## src/rtl/uart_cmd_pkg.sv

```systemverilog
// ---------------------------------------------------------------------------
// uart_cmd_pkg
// Shared constants and state encodings for the debug UART command receiver.
//   SYNC_BYTE   : first byte of every 4-byte command frame
//   MAX_X/MAX_Y : largest legal column / row value
//   rx_state_e  : byte-level receiver FSM states
//   dec_state_e : command decoder FSM states
// ---------------------------------------------------------------------------
package uart_cmd_pkg;

    localparam logic [7:0] SYNC_BYTE = 8'hAA;
    localparam logic [7:0] MAX_X     = 8'd39;
    localparam logic [7:0] MAX_Y     = 8'd29;

    typedef enum logic [2:0] {
        IDLE,
        START,
        DATA,
        PARITY,
        STOP
    } rx_state_e;

    typedef enum logic [1:0] {
        HUNT,
        GOT_SYNC,
        GOT_X,
        GOT_Y
    } dec_state_e;

endpackage

```

## src/rtl/uart_rx_byte.sv

```systemverilog
// ---------------------------------------------------------------------------
// uart_rx_byte
// Serial byte receiver: 2-FF synchronizer, start/data/stop FSM, bit counter.
// Frame is 8N1 by default; with UART_CMD_RX_PARITY_EN defined it is 8E1 and
// a parity mismatch is reported through frame_err instead of rx_valid.
// Ports:
//   sys_clk_i   in   system clock
//   sys_rst_n_i in   synchronous active-low reset
//   uart_rx     in   asynchronous serial line, idles high
//   rx_data     out  last good byte received
//   rx_valid    out  one-cycle strobe, rx_data valid
//   frame_err   out  one-cycle strobe, bad stop bit (or bad parity)
// ---------------------------------------------------------------------------
module uart_rx_byte
    import uart_cmd_pkg::*;
#(
    parameter int DIV = 104
) (
    input  logic       sys_clk_i,
    input  logic       sys_rst_n_i,
    input  logic       uart_rx,
    output logic [7:0] rx_data,
    output logic       rx_valid,
    output logic       frame_err
);

    localparam int            CW        = $clog2(DIV);
    localparam logic [CW-1:0] HALF_LOAD = CW'(DIV / 2 - 1);
    localparam logic [CW-1:0] FULL_LOAD = CW'(DIV - 1);

    logic          sync1_q, rxs_q, rxs_prev_q;
    rx_state_e     state_q, state_d;
    logic [CW-1:0] cnt_q, cnt_d;
    logic [2:0]    bit_idx_q, bit_idx_d;
    logic [7:0]    shift_q, shift_d;
    logic          parity_err_q, parity_err_d;
    logic [7:0]    rx_data_q, rx_data_d;
    logic          rx_valid_q, rx_valid_d;
    logic          frame_err_q, frame_err_d;
    logic          expired;

    // NOTE: state flops use non-blocking assignments only; the reset branch
    // sits inside the clocked block, so reset is synchronous.
    always_ff @(posedge sys_clk_i) begin
        if (!sys_rst_n_i) begin
            // Synchronizer resets to the idle line level so no false start.
            sync1_q      <= 1'b1;
            rxs_q        <= 1'b1;
            rxs_prev_q   <= 1'b1;
            state_q      <= IDLE;
            cnt_q        <= '0;
            bit_idx_q    <= '0;
            shift_q      <= '0;
            parity_err_q <= 1'b0;
            rx_data_q    <= '0;
            rx_valid_q   <= 1'b0;
            frame_err_q  <= 1'b0;
        end else begin
            sync1_q      <= uart_rx;
            rxs_q        <= sync1_q;
            rxs_prev_q   <= rxs_q;
            state_q      <= state_d;
            cnt_q        <= cnt_d;
            bit_idx_q    <= bit_idx_d;
            shift_q      <= shift_d;
            parity_err_q <= parity_err_d;
            rx_data_q    <= rx_data_d;
            rx_valid_q   <= rx_valid_d;
            frame_err_q  <= frame_err_d;
        end
    end

    assign expired = (cnt_q == '0);

    // NOTE: every signal written here gets a default first, so no latches.
    always_comb begin
        state_d      = state_q;
        cnt_d        = cnt_q;
        bit_idx_d    = bit_idx_q;
        shift_d      = shift_q;
        parity_err_d = parity_err_q;
        rx_data_d    = rx_data_q;
        rx_valid_d   = 1'b0;
        frame_err_d  = 1'b0;

        // The counter free-runs down in every busy state; expiry reloads it.
        if (state_q != IDLE && !expired) begin
            cnt_d = cnt_q - 1'b1;
        end

        case (state_q)
            IDLE: begin
                if (rxs_prev_q && !rxs_q) begin
                    state_d = START;
                    cnt_d   = HALF_LOAD;
                end
            end
            START: begin
                // Mid-start-bit re-check rejects short glitches.
                if (expired) begin
                    if (rxs_q) begin
                        state_d = IDLE;
                    end else begin
                        state_d      = DATA;
                        cnt_d        = FULL_LOAD;
                        bit_idx_d    = '0;
                        parity_err_d = 1'b0;
                    end
                end
            end
            DATA: begin
                if (expired) begin
                    shift_d = {rxs_q, shift_q[7:1]};
                    cnt_d   = FULL_LOAD;
                    if (bit_idx_q == 3'd7) begin
`ifdef UART_CMD_RX_PARITY_EN
                        state_d = PARITY;
`else
                        state_d = STOP;
`endif
                    end else begin
                        bit_idx_d = bit_idx_q + 3'd1;
                    end
                end
            end
            PARITY: begin
`ifdef UART_CMD_RX_PARITY_EN
                if (expired) begin
                    // Even parity: data plus parity bit must have even weight.
                    parity_err_d = ^{shift_q, rxs_q};
                    state_d      = STOP;
                    cnt_d        = FULL_LOAD;
                end
`else
                state_d = IDLE;
`endif
            end
            STOP: begin
                if (expired) begin
                    state_d = IDLE;
                    if (rxs_q && !parity_err_q) begin
                        rx_valid_d = 1'b1;
                        rx_data_d  = shift_q;
                    end else begin
                        frame_err_d = 1'b1;
                    end
                end
            end
            default: state_d = IDLE;
        endcase
    end

    assign rx_data   = rx_data_q;
    assign rx_valid  = rx_valid_q;
    assign frame_err = frame_err_q;

endmodule

```

## src/rtl/uart_cmd_rx.sv

```systemverilog
// ---------------------------------------------------------------------------
// uart_cmd_rx
// Debug UART receive path: byte receiver plus decoder for the 4-byte command
// frame (0xAA, x, y, z). Emits a registered read request with a strobe, raw
// byte taps and error strobes. Optional 8E1 framing: UART_CMD_RX_PARITY_EN.
// Ports:
//   sys_clk_i   in   12 MHz system clock
//   sys_rst_n_i in   synchronous active-low reset
//   uart_rx     in   asynchronous serial input, idles high
//   rx_data     out  last received byte
//   rx_valid    out  byte strobe
//   frame_err   out  framing (or parity) error strobe
//   cmd_x/y/z   out  decoded column / row / byte lane, held between strobes
//   cmd_valid   out  command strobe
//   cmd_err     out  range error or inter-byte timeout strobe
// ---------------------------------------------------------------------------
module uart_cmd_rx
    import uart_cmd_pkg::*;
#(
    parameter int CLK_HZ       = 12000000,
    parameter int BAUD         = 115200,
    parameter int TIMEOUT_BITS = 16
) (
    input  logic       sys_clk_i,
    input  logic       sys_rst_n_i,
    input  logic       uart_rx,
    output logic [7:0] rx_data,
    output logic       rx_valid,
    output logic       frame_err,
    output logic [5:0] cmd_x,
    output logic [4:0] cmd_y,
    output logic [1:0] cmd_z,
    output logic       cmd_valid,
    output logic       cmd_err
);

    localparam int            DIV       = CLK_HZ / BAUD;
    localparam int            TO_CYCLES = TIMEOUT_BITS * DIV;
    localparam int            TW        = $clog2(TO_CYCLES + 1);
    localparam logic [TW-1:0] TO_LAST   = TW'(TO_CYCLES - 1);

    dec_state_e    dec_state_q, dec_state_d;
    logic [TW-1:0] idle_cnt_q, idle_cnt_d;
    logic [5:0]    x_tmp_q, x_tmp_d;
    logic [4:0]    y_tmp_q, y_tmp_d;
    logic [5:0]    cmd_x_q, cmd_x_d;
    logic [4:0]    cmd_y_q, cmd_y_d;
    logic [1:0]    cmd_z_q, cmd_z_d;
    logic          cmd_valid_q, cmd_valid_d;
    logic          cmd_err_q, cmd_err_d;
    logic          range_ok;

    uart_rx_byte #(
        .DIV (DIV)
    ) u_rx_byte (
        .sys_clk_i   (sys_clk_i),
        .sys_rst_n_i (sys_rst_n_i),
        .uart_rx     (uart_rx),
        .rx_data     (rx_data),
        .rx_valid    (rx_valid),
        .frame_err   (frame_err)
    );

    always_ff @(posedge sys_clk_i) begin
        if (!sys_rst_n_i) begin
            dec_state_q <= HUNT;
            idle_cnt_q  <= '0;
            x_tmp_q     <= '0;
            y_tmp_q     <= '0;
            cmd_x_q     <= '0;
            cmd_y_q     <= '0;
            cmd_z_q     <= '0;
            cmd_valid_q <= 1'b0;
            cmd_err_q   <= 1'b0;
        end else begin
            dec_state_q <= dec_state_d;
            idle_cnt_q  <= idle_cnt_d;
            x_tmp_q     <= x_tmp_d;
            y_tmp_q     <= y_tmp_d;
            cmd_x_q     <= cmd_x_d;
            cmd_y_q     <= cmd_y_d;
            cmd_z_q     <= cmd_z_d;
            cmd_valid_q <= cmd_valid_d;
            cmd_err_q   <= cmd_err_d;
        end
    end

    always_comb begin
        dec_state_d = dec_state_q;
        x_tmp_d     = x_tmp_q;
        y_tmp_d     = y_tmp_q;
        cmd_x_d     = cmd_x_q;
        cmd_y_d     = cmd_y_q;
        cmd_z_d     = cmd_z_q;
        cmd_valid_d = 1'b0;
        cmd_err_d   = 1'b0;

        // Range rule for the byte expected in the current state.
        case (dec_state_q)
            GOT_SYNC: range_ok = (rx_data <= MAX_X);
            GOT_X:    range_ok = (rx_data <= MAX_Y);
            GOT_Y:    range_ok = (rx_data[7:2] == 6'd0);
            default:  range_ok = 1'b0;
        endcase

        // Idle gap counter only runs while a packet is partially received.
        if (dec_state_q == HUNT || rx_valid) begin
            idle_cnt_d = '0;
        end else begin
            idle_cnt_d = idle_cnt_q + 1'b1;
        end

        if (frame_err) begin
            dec_state_d = HUNT;
        end else if (rx_valid) begin
            if (dec_state_q == HUNT) begin
                if (rx_data == SYNC_BYTE) begin
                    dec_state_d = GOT_SYNC;
                end
            end else if (range_ok) begin
                case (dec_state_q)
                    GOT_SYNC: begin
                        x_tmp_d     = rx_data[5:0];
                        dec_state_d = GOT_X;
                    end
                    GOT_X: begin
                        y_tmp_d     = rx_data[4:0];
                        dec_state_d = GOT_Y;
                    end
                    default: begin
                        cmd_x_d     = x_tmp_q;
                        cmd_y_d     = y_tmp_q;
                        cmd_z_d     = rx_data[1:0];
                        cmd_valid_d = 1'b1;
                        dec_state_d = HUNT;
                    end
                endcase
            end else begin
                // A rejected sync byte is treated as the start of a new frame.
                cmd_err_d   = 1'b1;
                dec_state_d = (rx_data == SYNC_BYTE) ? GOT_SYNC : HUNT;
            end
        end else if (dec_state_q != HUNT && idle_cnt_q == TO_LAST) begin
            cmd_err_d   = 1'b1;
            dec_state_d = HUNT;
        end
    end

    assign cmd_x     = cmd_x_q;
    assign cmd_y     = cmd_y_q;
    assign cmd_z     = cmd_z_q;
    assign cmd_valid = cmd_valid_q;
    assign cmd_err   = cmd_err_q;

endmodule

```

## config.mk

```make
export PLATFORM = asap7
export DESIGN_NAME = uart_cmd_rx
export DESIGN_NICKNAME = d
export VERILOG_FILES = /design/src/rtl/uart_cmd_pkg.sv /design/src/rtl/uart_rx_byte.sv /design/src/rtl/uart_cmd_rx.sv
export SDC_FILE = /design/constraint.sdc
export NUM_CORES = 1
export LEC_CHECK = 0
export BUFFER_PORTS_ARGS = -buffer_cell BUFx3_ASAP7_75t_R
export CAP_MARGIN = 40
export CORE_MARGIN = 1.5
export CORE_UTILIZATION = 50
export CORNER = WC
export DETAILED_ROUTE_END_ITERATION = 10
export HOLD_SLACK_MARGIN = 10.0
export PLACE_DENSITY = 0.84
export SLEW_MARGIN = 20
export SYNTH_ARGS = -nofsm -noshare
export SYNTH_HDL_FRONTEND = slang
export SYNTH_SLANG_ARGS = --single-unit
```

## constraint.sdc

```tcl
# times in ps, capacitances in fF
create_clock -name sys_clk_i -period 420 [get_ports sys_clk_i]
set_input_delay 84 -clock sys_clk_i [delete_from_list [all_inputs] [get_ports sys_clk_i]]
set_output_delay 84 -clock sys_clk_i [all_outputs]
set_load 1 [all_outputs]
```

==> results of run 1 <==
==> path summary, 6_finish.rpt <==
path | start | end | slack (ps) | cells past startpoint
setup / recovery | idle_cnt_q[2] | idle_cnt_q[10] | 5 | 5
hold / removal | uart_rx | u_rx_byte.sync1_q | 38 | 3
setup reg to reg | idle_cnt_q[2] | idle_cnt_q[10] | 5 | 5
hold reg to reg | u_rx_byte.sync1_q | u_rx_byte.rxs_q | 69 | 1
==> report_power, final <==
group / internal (mW) / switching [mW] / total (mW)
Combinational: 0.00812 / 0.00945 / 0.0181
Clock: 0.0870 / 0.0553 / 0.142
Sequential: 0.163 / 0.00137 / 0.164
Total: 0.258 / 0.0661 / 0.325
==> final cells by class <==
type | count | area [um2] | area share
multi-input combinational | 205 | 21.3 | 0.394
sequential | 73 | 21.3 | 0.394
clock buffer | 16 | 2.42 | 0.0449
inverter | 53 | 2.35 | 0.0435
tap | 72 | 2.10 | 0.0389
timing repair buffer | 55 | 4.53 | 0.0840
==> cells by family after synthesis <==
group | synth area share
simple gates | 0.232
buf+inv | 0.148
flops | 0.426
xor+xnor | 0.0257
compound gates | 0.167
==> stage by stage <==
stage	setup TNS, ps	cell area, um2	worst slack, ps	hold WS [ps]	power, mW
2_1_floorplan	-28.0	50.1	-11.0	67.4	0.187
3_3_place_gp	0	51.1	14.3	68.7	0.189
3_5_place_dp	0	51.1	9.47	68.9	0.189
4_1_cts	0	53.6	0.760	35.3	0.325
5_1_grt	-2.74	54.0	-2.74	25.4	0.332
6_report	0	54.0	4.55	38.2	0.325
==> worst max-delay path, delay by kind of cell, from the launching register on <==
family	cells	cell delay [ps]
and+or+nand+nor	4	252
DFF	1	90
xor gates and xnor gates	1	53
==> synth_stat cells <==
library cell	n	area share
AND2x2_ASAP7_75t_R	13	0.023
AND3x1_ASAP7_75t_R	19	0.033
AND4x1_ASAP7_75t_R	7	0.014
AND5x1_ASAP7_75t_R	6	0.014
AND5x2_ASAP7_75t_R	1	0.0058
AO21x1_ASAP7_75t_R	12	0.021
AO221x1_ASAP7_75t_R	1	0.0029
AO32x1_ASAP7_75t_R	1	0.0023
AOI211x1_ASAP7_75t_R	2	0.0070
AOI21x1_ASAP7_75t_R	1	0.0023
AOI221x1_ASAP7_75t_R	1	0.0041
BUFx2_ASAP7_75t_R	38	0.055
BUFx3_ASAP7_75t_R	18	0.032
BUFx4f_ASAP7_75t_R	1	0.0023
BUFx6f_ASAP7_75t_R	3	0.0088
BUFx8_ASAP7_75t_R	1	0.0035
DFFHQNx1_ASAP7_75t_R	73	0.43
INVx1_ASAP7_75t_R	51	0.045
INVx2_ASAP7_75t_R	2	0.0023
NAND2x1_ASAP7_75t_R	47	0.082
NAND2x2_ASAP7_75t_R	1	0.0029
NOR2x1_ASAP7_75t_R	5	0.0088
NOR3x1_ASAP7_75t_R	2	0.0064
OA211x2_ASAP7_75t_R	43	0.10
OA21x2_ASAP7_75t_R	10	0.020
OAI21x1_ASAP7_75t_R	3	0.0070
OR2x2_ASAP7_75t_R	6	0.011
OR3x1_ASAP7_75t_R	7	0.012
OR3x2_ASAP7_75t_R	1	0.0020
OR4x1_ASAP7_75t_R	6	0.012
OR5x1_ASAP7_75t_R	1	0.0023
OR5x2_ASAP7_75t_R	1	0.0026
XNOR2x2_ASAP7_75t_R	4	0.013
XOR2x2_ASAP7_75t_R	4	0.013
==> flip-flops by register name (all words and copies together) (netlist names), 3 cells and up <==
| signal | count |
|---|---|
| u_rx_byte.cnt_q | 7 |
| x_tmp_q | 6 |
| cmd_x | 6 |
| cmd_y | 5 |
| u_rx_byte.rx_data | 8 |
| u_rx_byte.bit_idx_q | 3 |
| y_tmp_q | 5 |
| u_rx_byte.state_q | 3 |
| u_rx_byte.shift_q | 8 |
| idle_cnt_q | 11 |
==> repair_timing <==
| item | CTS | global route |
|---|---|---|
| setup buffers | 0 | 5 |
| resized for setup | 0 | 0 |
| hold buffers | 1 | 0 |
| endpoints found under the hold margin | 1 | 0 |
| setup endpoints to repair | 0 | 6 |
==> layer usage <==
layer,up-vias,share of wire
M3,132,0.51
M6,0,0
M2,1687,0.40
M1,1282,-
M5,0,0.023
M7,-,0
M4,30,0.064
==> impl_metrics.prom, run 1 <==
# TYPE chip_impl_metric gauge
chip_impl_metric{name="grt_first_pass_wirelength",unit="um"} 1210
chip_impl_metric{name="final_period_minus_worst_setup_slack",unit="ps"} 415
chip_impl_metric{name="wl_m2",unit="um"} 295
chip_impl_metric{name="area.growth.synth_to_final",unit="%"} 7.96
chip_impl_metric{name="largest_driver_fanout_on_the_critical_path",unit=""} 5
chip_impl_metric{name="drt_pre_antenna_iters",unit=""} 4
chip_impl_metric{name="maximum_number_of_pins_on_one_net_before_global_route_repair",unit=""} 37
chip_impl_metric{name="dp.cells",unit=""} 452
chip_impl_metric{name="finalHoldViolations",unit=""} 0
chip_impl_metric{name="syn_nets",unit=""} 395
chip_impl_metric{name="setup_violations",unit=""} 0
chip_impl_metric{name="port-buffer-count",unit=""} 27
chip_impl_metric{name="dr_total_vias",unit=""} 3131
chip_impl_metric{name="slew_viol_final",unit=""} 0
chip_impl_metric{name="clock_latency_on_the_worst_skew_pair",unit="ps"} 99
chip_impl_metric{name="synthesis.area_per_instance",unit="um2"} 0.128
chip_impl_info{name="root_buffer",value="BUFx2_ASAP7_75t_R"} 1
chip_impl_metric{name="chipHeight",unit="um"} 13.0
chip_impl_info{name="mostFrequentLayoutCells",value="DFFHQNx1_ASAP7_75t_R, INVx1_ASAP7_75t_R, NAND2x1_ASAP7_75t_R, OA211x2_ASAP7_75t_R, BUFx2_ASAP7_75t_R"} 1
chip_impl_metric{name="synthesis.area",unit="um2"} 50.0
chip_impl_info{name="setup.worst_path.start_class",value="register"} 1
chip_impl_info{name="critPathSlowestCell",value="OR5x2_ASAP7_75t_R"} 1
chip_impl_info{name="setup.worst_path.class",value="register to register"} 1
chip_impl_metric{name="synth_cell_types",unit=""} 34
chip_impl_metric{name="cts_sinks",unit=""} 73
chip_impl_metric{name="detail_route.drc_violations",unit=""} 0
chip_impl_metric{name="synth.yosys.warnings",unit=""} 1
chip_impl_metric{name="clock_skew",unit="ps"} 10.6
chip_impl_metric{name="grtUsagem4",unit=""} 0.0262
chip_impl_info{name="tritoncts",value="built"} 1
chip_impl_metric{name="clockBufferDepth",unit=""} 2
chip_impl_metric{name="worst_path_largest_cell_delay",unit="ps"} 91
chip_impl_metric{name="max_slew_margin",unit=""} 0.577
chip_impl_metric{name="diodes",unit=""} 0
chip_impl_metric{name="max_freq",unit="MHz"} 2410
chip_impl_metric{name="antenna_left",unit=""} 0
chip_impl_metric{name="placementRows",unit=""} 36
chip_impl_metric{name="number_of_global_route_vias_before_repair",unit=""} 2824
chip_impl_metric{name="synth_sequential_area_ratio",unit=""} 0.426
chip_impl_metric{name="m3RoutedLength",unit="um"} 379
chip_impl_metric{name="ys_seq_elements",unit=""} 73
chip_impl_metric{name="worst_vdd_drop",unit="uV"} 2310
chip_impl_info{name="worst_hold_path_type",value="input pin to register"} 1
chip_impl_metric{name="syn-instance-count",unit=""} 392
chip_impl_metric{name="grt_overflow_total",unit=""} 0
chip_impl_metric{name="fp.dieW",unit="um"} 13.0
chip_impl_metric{name="drive_gt1_frac",unit=""} 0.391
chip_impl_metric{name="critPathRequiredTime",unit="ps"} 496
chip_impl_metric{name="die-area",unit="um2"} 169
chip_impl_metric{name="numnets_final",unit=""} 400
chip_impl_metric{name="drt_iter0_drc",unit=""} 152
chip_impl_info{name="critical_path.cell_chain",value="OR5x2 > OR3x2 > OR4x1 > XOR2x2 > AND2x2"} 1
chip_impl_metric{name="coreArea",unit="um2"} 96.6
chip_impl_metric{name="detailroute.wirelength.m4",unit="um"} 47
chip_impl_metric{name="track_usage",unit=""} 0.0548
chip_impl_metric{name="timing.max_cap.violations",unit=""} 0
chip_impl_metric{name="hpwlAfterDp",unit="um"} 539
chip_impl_info{name="setup.worst_path.end_class",value="register"} 1
chip_impl_metric{name="ioPinCount",unit=""} 28
chip_impl_metric{name="tritoncts.num_buffers",unit=""} 9
chip_impl_metric{name="tightestPinTransition",unit="ps"} 135
chip_impl_metric{name="grt_m2_usage",unit=""} 0.114
chip_impl_metric{name="global_route.usage.m3",unit=""} 0.113
chip_impl_metric{name="place.gp.congestion",unit=""} 0.540
chip_impl_metric{name="min_period_over_period",unit=""} 0.989
chip_impl_metric{name="wire_length_reported_by_the_detailed_router",unit="um"} 739
chip_impl_metric{name="final_cells",unit=""} 474
chip_impl_metric{name="routed_via_density",unit=""} 6.61
chip_impl_metric{name="leakagePower",unit="nW"} 770
chip_impl_metric{name="final_core_util",unit=""} 0.559
chip_impl_info{name="grt-busiest-layer",value="M2"} 1
chip_impl_info{name="status",value="complete, no violations"} 1
chip_impl_metric{name="cp_data_arrival_time",unit="ps"} 491
chip_impl_metric{name="cts-htree-levels",unit=""} 3
chip_impl_metric{name="start_util",unit=""} 0.518
chip_impl_info{name="final_common_cell",value="DFFHQNx1_ASAP7_75t_R"} 1
chip_impl_metric{name="post_drt_wl_per_cell",unit="um"} 1.56
chip_impl_metric{name="power.density",unit="mW/mm2"} 6020
chip_impl_info{name="setup_repair_after_global_routing_missed_its_margin",value="yes"} 1
chip_impl_metric{name="clkSlewWorstSetupHoldPaths",unit="ps"} 53
chip_impl_metric{name="n_fill_cell",unit=""} 452
No activity file was read; power rests on OpenSTA's default activity.
==> inputs of run 2 (changes only) <==
- BUFFER_PORTS_ARGS: -buffer_cell BUFx3_ASAP7_75t_R -> -buffer_cell BUFx2_ASAP7_75t_R
- CORE_MARGIN: 1.5 -> 0.5
==> run 2 against run 1 <==
Net effect:
- design area shrank 1.6%
- cell count is the same
- via count shrank 0.54%
- critical endpoint is now dec_state_q[0]
==> impl_metrics.prom, run 2 (synthesized netlist as in run 1, its figures left out) <==
# TYPE chip_impl_metric gauge
chip_impl_metric{name="n_fill_cell",unit=""} 478
chip_impl_info{name="top_register",value="idle_cnt_q"} 1
chip_impl_metric{name="timing.max_cap.violations",unit=""} 0
chip_impl_metric{name="place.gp.congestion",unit=""} 0.540
chip_impl_info{name="critPathSlowestCell",value="DFFHQNx1_ASAP7_75t_R"} 1
chip_impl_info{name="registers_with_the_highest_flip_flop_counts",value="idle_cnt_q: 11 flops, u_rx_byte.rx_data: 8 flops, u_rx_byte.shift_q: 8 flops"} 1
chip_impl_metric{name="drt_iter0_drc",unit=""} 90
chip_impl_metric{name="leakagePower",unit="nW"} 731
chip_impl_metric{name="ioPinCount",unit=""} 28
chip_impl_info{name="tritoncts",value="built"} 1
chip_impl_metric{name="slew_viol_final",unit=""} 0
chip_impl_metric{name="cts_sinks",unit=""} 73
chip_impl_metric{name="fp.dieW",unit="um"} 11.0
chip_impl_metric{name="max_freq",unit="MHz"} 2390
chip_impl_metric{name="post_drt_wl_per_cell",unit="um"} 1.54
chip_impl_info{name="setup.worst_path.start_class",value="register"} 1
chip_impl_metric{name="worst_vdd_drop",unit="uV"} 1900
chip_impl_metric{name="finalHoldViolations",unit=""} 0
chip_impl_metric{name="coreArea",unit="um2"} 96.6
chip_impl_metric{name="tritoncts.num_buffers",unit=""} 9
chip_impl_metric{name="grt_first_pass_wirelength",unit="um"} 1260
chip_impl_metric{name="chipHeight",unit="um"} 11.0
chip_impl_metric{name="area.growth.synth_to_final",unit="%"} 6.24
chip_impl_metric{name="drive_gt1_frac",unit=""} 0.393
chip_impl_info{name="setup.worst_path.class",value="register to register"} 1
chip_impl_metric{name="worst_path_largest_cell_delay",unit="ps"} 91
chip_impl_metric{name="routed_via_density",unit=""} 6.57
chip_impl_metric{name="grt_overflow_total",unit=""} 0
chip_impl_metric{name="start_util",unit=""} 0.518
chip_impl_metric{name="cts-htree-levels",unit=""} 3
chip_impl_info{name="root_buffer",value="BUFx2_ASAP7_75t_R"} 1
chip_impl_metric{name="dp.cells",unit=""} 452
chip_impl_metric{name="final_core_util",unit=""} 0.550
chip_impl_metric{name="numnets_final",unit=""} 400
chip_impl_metric{name="largest_driver_fanout_on_the_critical_path",unit=""} 4
chip_impl_metric{name="setup_violations",unit=""} 0
chip_impl_metric{name="hpwlAfterDp",unit="um"} 529
chip_impl_metric{name="min_period_over_period",unit=""} 0.996
chip_impl_metric{name="final_period_minus_worst_setup_slack",unit="ps"} 418
chip_impl_metric{name="antenna_left",unit=""} 0
chip_impl_info{name="worst_hold_path_type",value="input pin to register"} 1
chip_impl_info{name="setup.worst_path.end_class",value="register"} 1
chip_impl_metric{name="critPathRequiredTime",unit="ps"} 511
chip_impl_metric{name="track_usage",unit=""} 0.0788
chip_impl_metric{name="maximum_number_of_pins_on_one_net_before_global_route_repair",unit=""} 26
chip_impl_metric{name="placement.setup.worst_slack",unit="ps"} 7.46
chip_impl_metric{name="cp_data_arrival_time",unit="ps"} 509
chip_impl_metric{name="clock_skew",unit="ps"} 9.75
chip_impl_info{name="setup_repair_after_global_routing_missed_its_margin",value="yes"} 1
chip_impl_info{name="mostFrequentLayoutCells",value="DFFHQNx1_ASAP7_75t_R, BUFx2_ASAP7_75t_R, INVx1_ASAP7_75t_R, NAND2x1_ASAP7_75t_R, OA211x2_ASAP7_75t_R"} 1
chip_impl_metric{name="tightestPinTransition",unit="ps"} 134
chip_impl_metric{name="final_cells",unit=""} 474
chip_impl_metric{name="die-area",unit="um2"} 121
chip_impl_metric{name="number_of_global_route_vias_before_repair",unit=""} 2934
chip_impl_metric{name="detail_route.drc_violations",unit=""} 0
chip_impl_metric{name="power.density",unit="mW/mm2"} 5590
chip_impl_metric{name="largest_register_ff_count",unit=""} 11
chip_impl_metric{name="dr_total_vias",unit=""} 3114
chip_impl_metric{name="max_slew_margin",unit=""} 0.581
chip_impl_info{name="critical_path.cell_chain",value="OR5x2 > OR3x2 > BUFx2 > OR3x1 > AND2x2 > OA211x2"} 1
chip_impl_metric{name="wire_length_reported_by_the_detailed_router",unit="um"} 728
chip_impl_metric{name="clockBufferDepth",unit=""} 2
chip_impl_metric{name="final_critical_path_setup_slack",unit="ps"} 1.83
chip_impl_metric{name="clock_latency_on_the_worst_skew_pair",unit="ps"} 97
chip_impl_metric{name="clkSlewWorstSetupHoldPaths",unit="ps"} 58
chip_impl_info{name="final_common_cell",value="DFFHQNx1_ASAP7_75t_R"} 1
chip_impl_info{name="status",value="complete, no violations"} 1
chip_impl_metric{name="port-buffer-count",unit=""} 27
chip_impl_metric{name="diodes",unit=""} 0
chip_impl_metric{name="placementRows",unit=""} 36
chip_impl_metric{name="drt_pre_antenna_iters",unit=""} 4
==> run 2: through the flow <==
step,instance area [um2],power (mW),setup TNS [ps],hold slack (ps)
final,53.1,0.297,0,38.3
after global routing,53.1,0.306,-4.66,27.2
after CTS,52.9,0.298,0,36.1
after detailed placement,50.8,0.189,0,68.9
after global placement,50.8,0.189,0,69.0
after floorplan,50.1,0.187,-28.0,67.4
==> run 2: layout make-up <==
cell class | instances | area [um2] | area share
clock buffer | 14 | 1.74 | 0.0327
clock inverter | 2 | 0.146 | 0.00275
tap | 72 | 2.10 | 0.0395
sequential | 73 | 21.3 | 0.401
inverter | 53 | 2.35 | 0.0442
multi-input combinational | 205 | 21.3 | 0.401
timing repair buffer | 55 | 4.20 | 0.0791
==> run 2: power breakdown <==
part	internal [mW]	switching (mW)	leakage (nW)
registers	0.163	0.00140	186
logic	0.00814	0.00938	512
clock network	0.0594	0.0552	32.8
total	0.230	0.0659	731
==> run 2: timing repair <==
item                                    4_1_cts  5_1_grt
endpoints found under the setup margin        1        4
setup buffers                                 3        2
cloned                                        0        0
endpoints found under the hold margin         1        0
gates resized for setup                       0        1
pin swaps                                     1        3
hold buffers                                  1        0
==> run 2: final timing paths <==
check	startpoint	to	slack, ps	cells after the start
setup reg to reg	idle_cnt_q[1]	dec_state_q[0]	2	6
hold reg to reg	u_rx_byte.sync1_q	u_rx_byte.rxs_q	68	1
setup / recovery	idle_cnt_q[1]	dec_state_q[0]	2	6
hold / removal	uart_rx	u_rx_byte.sync1_q	38	3
==> run 2: worst max-delay path: cells and delay by family, from the launching register on <==
family / cells / cell delay (ps)
compound gates: 1 / 47
simple gates: 4 / 240
buf+inv: 1 / 34
flops: 1 / 91
==> run 2: layer usage <==
layer  GRT usage  wire length, um  part of all wire  up-vias
M7             0                0                 0        -
M3         0.158              371              0.51      146
M1             -                -                 -     1282
M4        0.0202               47             0.065       43
M6             0                0                 0        0
M2         0.172              280              0.38     1643
M5        0.0343               29             0.040        0
==> inputs of run 3 (changes only) <==
- CELL_PAD_IN_SITES_DETAIL_PLACEMENT: not set -> 1
- CELL_PAD_IN_SITES_GLOBAL_PLACEMENT: not set -> 1
- CORE_ASPECT_RATIO: not set -> 1.1
- CORE_UTILIZATION: 50 -> 29
- PLACE_DENSITY: 0.84 -> 0.68
==> run 3 against run 2 <==
Net effect:
- largest cell class unchanged
- die area up 65%
- hold slack worse by 16 ps
- critical endpoint is now idle_cnt_q[9]
- global-route usage down 2.5 points
- maximum frequency up 2.6%
- count of clock-buffer cells in the layout down 1
- non-clock buffer count down 1
- clock skew down 3.2 ps
- routed wire length up 12%
- design area up 1.6%
- cell count up 5.7%
==> impl_metrics.prom, run 3 (synthesized netlist as in run 1, its figures left out) <==
# TYPE chip_impl_metric gauge
chip_impl_info{name="status",value="complete, no violations"} 1
chip_impl_info{name="setup_repair_after_global_routing_missed_its_margin",value="no"} 1
chip_impl_metric{name="tritoncts.num_buffers",unit=""} 9
chip_impl_metric{name="track_usage",unit=""} 0.0536
chip_impl_metric{name="antenna_left",unit=""} 0
chip_impl_metric{name="drt_iter0_drc",unit=""} 35
chip_impl_metric{name="dp.cells",unit=""} 484
chip_impl_metric{name="reg2reg_setup_slack",unit="ps"} 12
chip_impl_metric{name="drt_pre_antenna_iters",unit=""} 3
chip_impl_info{name="worst_r2r_startpoint",value="idle_cnt_q[2]"} 1
chip_impl_metric{name="largest_register_ff_count",unit=""} 11
chip_impl_info{name="final_common_cell",value="DFFHQNx1_ASAP7_75t_R"} 1
chip_impl_info{name="tritoncts",value="built"} 1
chip_impl_metric{name="routed_via_density",unit=""} 6.10
chip_impl_info{name="worst_hold_path_type",value="input pin to register"} 1
chip_impl_metric{name="number_of_global_route_vias_before_repair",unit=""} 3026
chip_impl_metric{name="post_drt_wl_per_cell",unit="um"} 1.63
chip_impl_metric{name="diodes",unit=""} 0
chip_impl_metric{name="cts.hold.buffers_added",unit=""} 0
chip_impl_metric{name="grt_first_pass_wirelength",unit="um"} 1350
chip_impl_metric{name="setup_violations",unit=""} 0
chip_impl_metric{name="hpwlAfterDp",unit="um"} 583
chip_impl_metric{name="drive_gt1_frac",unit=""} 0.389
chip_impl_metric{name="final.hold.worst_slack",unit="ps"} 21.9
chip_impl_metric{name="clkSlewWorstSetupHoldPaths",unit="ps"} 36
chip_impl_metric{name="cts-htree-levels",unit=""} 3
chip_impl_metric{name="leakagePower",unit="nW"} 734
chip_impl_info{name="cp-endpoint",value="idle_cnt_q[9]"} 1
chip_impl_metric{name="power.density",unit="mW/mm2"} 5610
chip_impl_metric{name="placementRows",unit=""} 50
chip_impl_metric{name="largest_driver_fanout_on_the_critical_path",unit=""} 4
chip_impl_info{name="min_from",value="uart_rx"} 1
chip_impl_metric{name="detail_route.drc_violations",unit=""} 0
chip_impl_metric{name="finalHoldViolations",unit=""} 0
chip_impl_metric{name="setup_tns",unit="ps"} 0
chip_impl_metric{name="final_period_minus_worst_setup_slack",unit="ps"} 408
chip_impl_metric{name="multi_input_comb_area",unit="um2"} 21.3
chip_impl_metric{name="final_critical_path_setup_slack",unit="ps"} 12.3
chip_impl_metric{name="n_fill_cell",unit=""} 935
chip_impl_metric{name="wire_length_reported_by_the_detailed_router",unit="um"} 815
chip_impl_info{name="setup.worst_path.class",value="register to register"} 1
chip_impl_metric{name="start_util",unit=""} 0.297
chip_impl_metric{name="grt_overflow_total",unit=""} 0
chip_impl_metric{name="ioPinCount",unit=""} 28
chip_impl_metric{name="clock_latency_on_the_worst_skew_pair",unit="ps"} 94
chip_impl_metric{name="coreArea",unit="um2"} 168
chip_impl_metric{name="clockBufferDepth",unit=""} 2
chip_impl_metric{name="die-area",unit="um2"} 200
chip_impl_metric{name="fp.dieW",unit="um"} 13.5
chip_impl_metric{name="worst_path_largest_cell_delay",unit="ps"} 91
chip_impl_metric{name="final_cells",unit=""} 501
chip_impl_metric{name="cp_data_arrival_time",unit="ps"} 480
chip_impl_info{name="crit-reg2reg-capture",value="idle_cnt_q[9]"} 1
chip_impl_metric{name="register_area",unit="um2"} 21.3
chip_impl_metric{name="area.growth.synth_to_final",unit="%"} 7.91
chip_impl_info{name="setup.worst_path.end_class",value="register"} 1
chip_impl_info{name="timing.critical_path.from",value="idle_cnt_q[2]"} 1
chip_impl_metric{name="port-buffer-count",unit=""} 27
chip_impl_metric{name="dr_total_vias",unit=""} 3054
chip_impl_metric{name="tightestPinTransition",unit="ps"} 148
chip_impl_info{name="setup.worst_path.start_class",value="register"} 1
chip_impl_metric{name="worst_vdd_drop",unit="uV"} 1280
chip_impl_metric{name="maximum_number_of_pins_on_one_net_before_global_route_repair",unit=""} 36
chip_impl_metric{name="chipHeight",unit="um"} 14.8
chip_impl_metric{name="critPathRequiredTime",unit="ps"} 492
chip_impl_info{name="mostFrequentLayoutCells",value="DFFHQNx1_ASAP7_75t_R, INVx1_ASAP7_75t_R, BUFx2_ASAP7_75t_R, NAND2x1_ASAP7_75t_R, OA211x2_ASAP7_75t_R"} 1
chip_impl_metric{name="max_freq",unit="MHz"} 2450
chip_impl_metric{name="timing.max_cap.violations",unit=""} 0
chip_impl_metric{name="placement.setup.worst_slack",unit="ps"} 13.2
chip_impl_info{name="root_buffer",value="BUFx4_ASAP7_75t_R"} 1
chip_impl_metric{name="fin_total_pwr",unit="mW"} 0.303
chip_impl_metric{name="slew_viol_final",unit=""} 0
chip_impl_info{name="critPathSlowestCell",value="OR5x2_ASAP7_75t_R"} 1
chip_impl_metric{name="numnets_final",unit=""} 399
chip_impl_metric{name="clock_skew",unit="ps"} 6.53
chip_impl_metric{name="min_period_over_period",unit=""} 0.971
chip_impl_metric{name="max_slew_margin",unit=""} 0.537
chip_impl_metric{name="place.gp.congestion",unit=""} 0.508
chip_impl_info{name="critical_path.cell_chain",value="OR5x2 > OR3x2 > BUFx2 > OR3x1 > NAND2x1 > AND3x1"} 1
chip_impl_info{name="registers_with_the_highest_flip_flop_counts",value="idle_cnt_q: 11 flops, u_rx_byte.rx_data: 8 flops, u_rx_byte.shift_q: 8 flops"} 1
chip_impl_metric{name="reg2regPathDepth",unit=""} 6
chip_impl_info{name="top_register",value="idle_cnt_q"} 1
chip_impl_metric{name="cts_sinks",unit=""} 73
## run 3: cell count changes in the layout (fill, tap and decap cells not counted)
cell,delta
BUFx10_ASAP7_75t_R,-2
BUFx2_ASAP7_75t_R,-10
BUFx4_ASAP7_75t_R,+9
BUFx4f_ASAP7_75t_R,+1
BUFx5_ASAP7_75t_R,-2
BUFx6f_ASAP7_75t_R,+2
DFFHQNx1_ASAP7_75t_R,+1
DFFHQNx2_ASAP7_75t_R,-1
INVx3_ASAP7_75t_R,+1
## run 3: metrics by stage
| step | utilization | cell area (um2) |
|---|---|---|
| final | 0.320 | 53.9 |
| after global placement | 0.308 | 51.9 |
| after floorplan | - | 50.1 |
| after global routing | 0.320 | 53.9 |
| after detailed placement | 0.308 | 51.9 |
| after CTS | 0.320 | 53.9 |
## run 3: layer usage
layer / GRT usage / share of wire / wire length, um / up-vias
M7: 0 / 0 / 0 / -
M6: 0 / 0 / 0 / 0
M5: 0.0311 / 0.043 / 35 / 0
M4: 0.0143 / 0.045 / 37 / 31
M3: 0.106 / 0.49 / 401 / 83
M2: 0.112 / 0.42 / 341 / 1660
M1: - / - / - / 1280
## run 3: worst max-delay path: cells and delay by family, from the launching register on
kind,cells,cell delay (ps)
flip-flops,1,85
AND/OR/NAND/NOR,5,262
buffers and inverters,1,39
## run 3: where the power goes
| group | total, mW | switching, mW | leakage, nW | internal, mW |
|---|---|---|---|---|
| logic | 0.0183 | 0.00971 | 514 | 0.00807 |
| registers | 0.165 | 0.00131 | 186 | 0.163 |
| clock network | 0.119 | 0.0583 | 33.6 | 0.0612 |
| total | 0.303 | 0.0693 | 734 | 0.233 |
## run 3: layout make-up
cell class / instances / share of cell area
Multi-Input combinational cell: 205 / 0.394
Timing Repair Buffer: 54 / 0.0776
Sequential cell: 73 / 0.395
Tap cell: 100 / 0.0541
Clock buffer: 13 / 0.0316
Clock inverter: 3 / 0.00406
Inverter: 53 / 0.0435
## run 3: worst min path at each step
| stage | endpoint | slack (ps) | cells after the start |
|---|---|---|---|
| floorplan | u_rx_byte.rxs_q | 67 | 1 |
| global placement | u_rx_byte.rxs_q | 68 | 1 |
| detailed placement | u_rx_byte.rxs_q | 69 | 1 |
| CTS | u_rx_byte.sync1_q | 18 | 2 |
| global route | u_rx_byte.sync1_q | 12 | 2 |
| finish | u_rx_byte.sync1_q | 22 | 2 |
## run 3: timing repair
action                                  in CTS  in global routing
endpoints found under the setup margin       0                  1
hold endpoints to repair                     0                  0
resized for setup                            0                  0
setup buffers                                0                  1
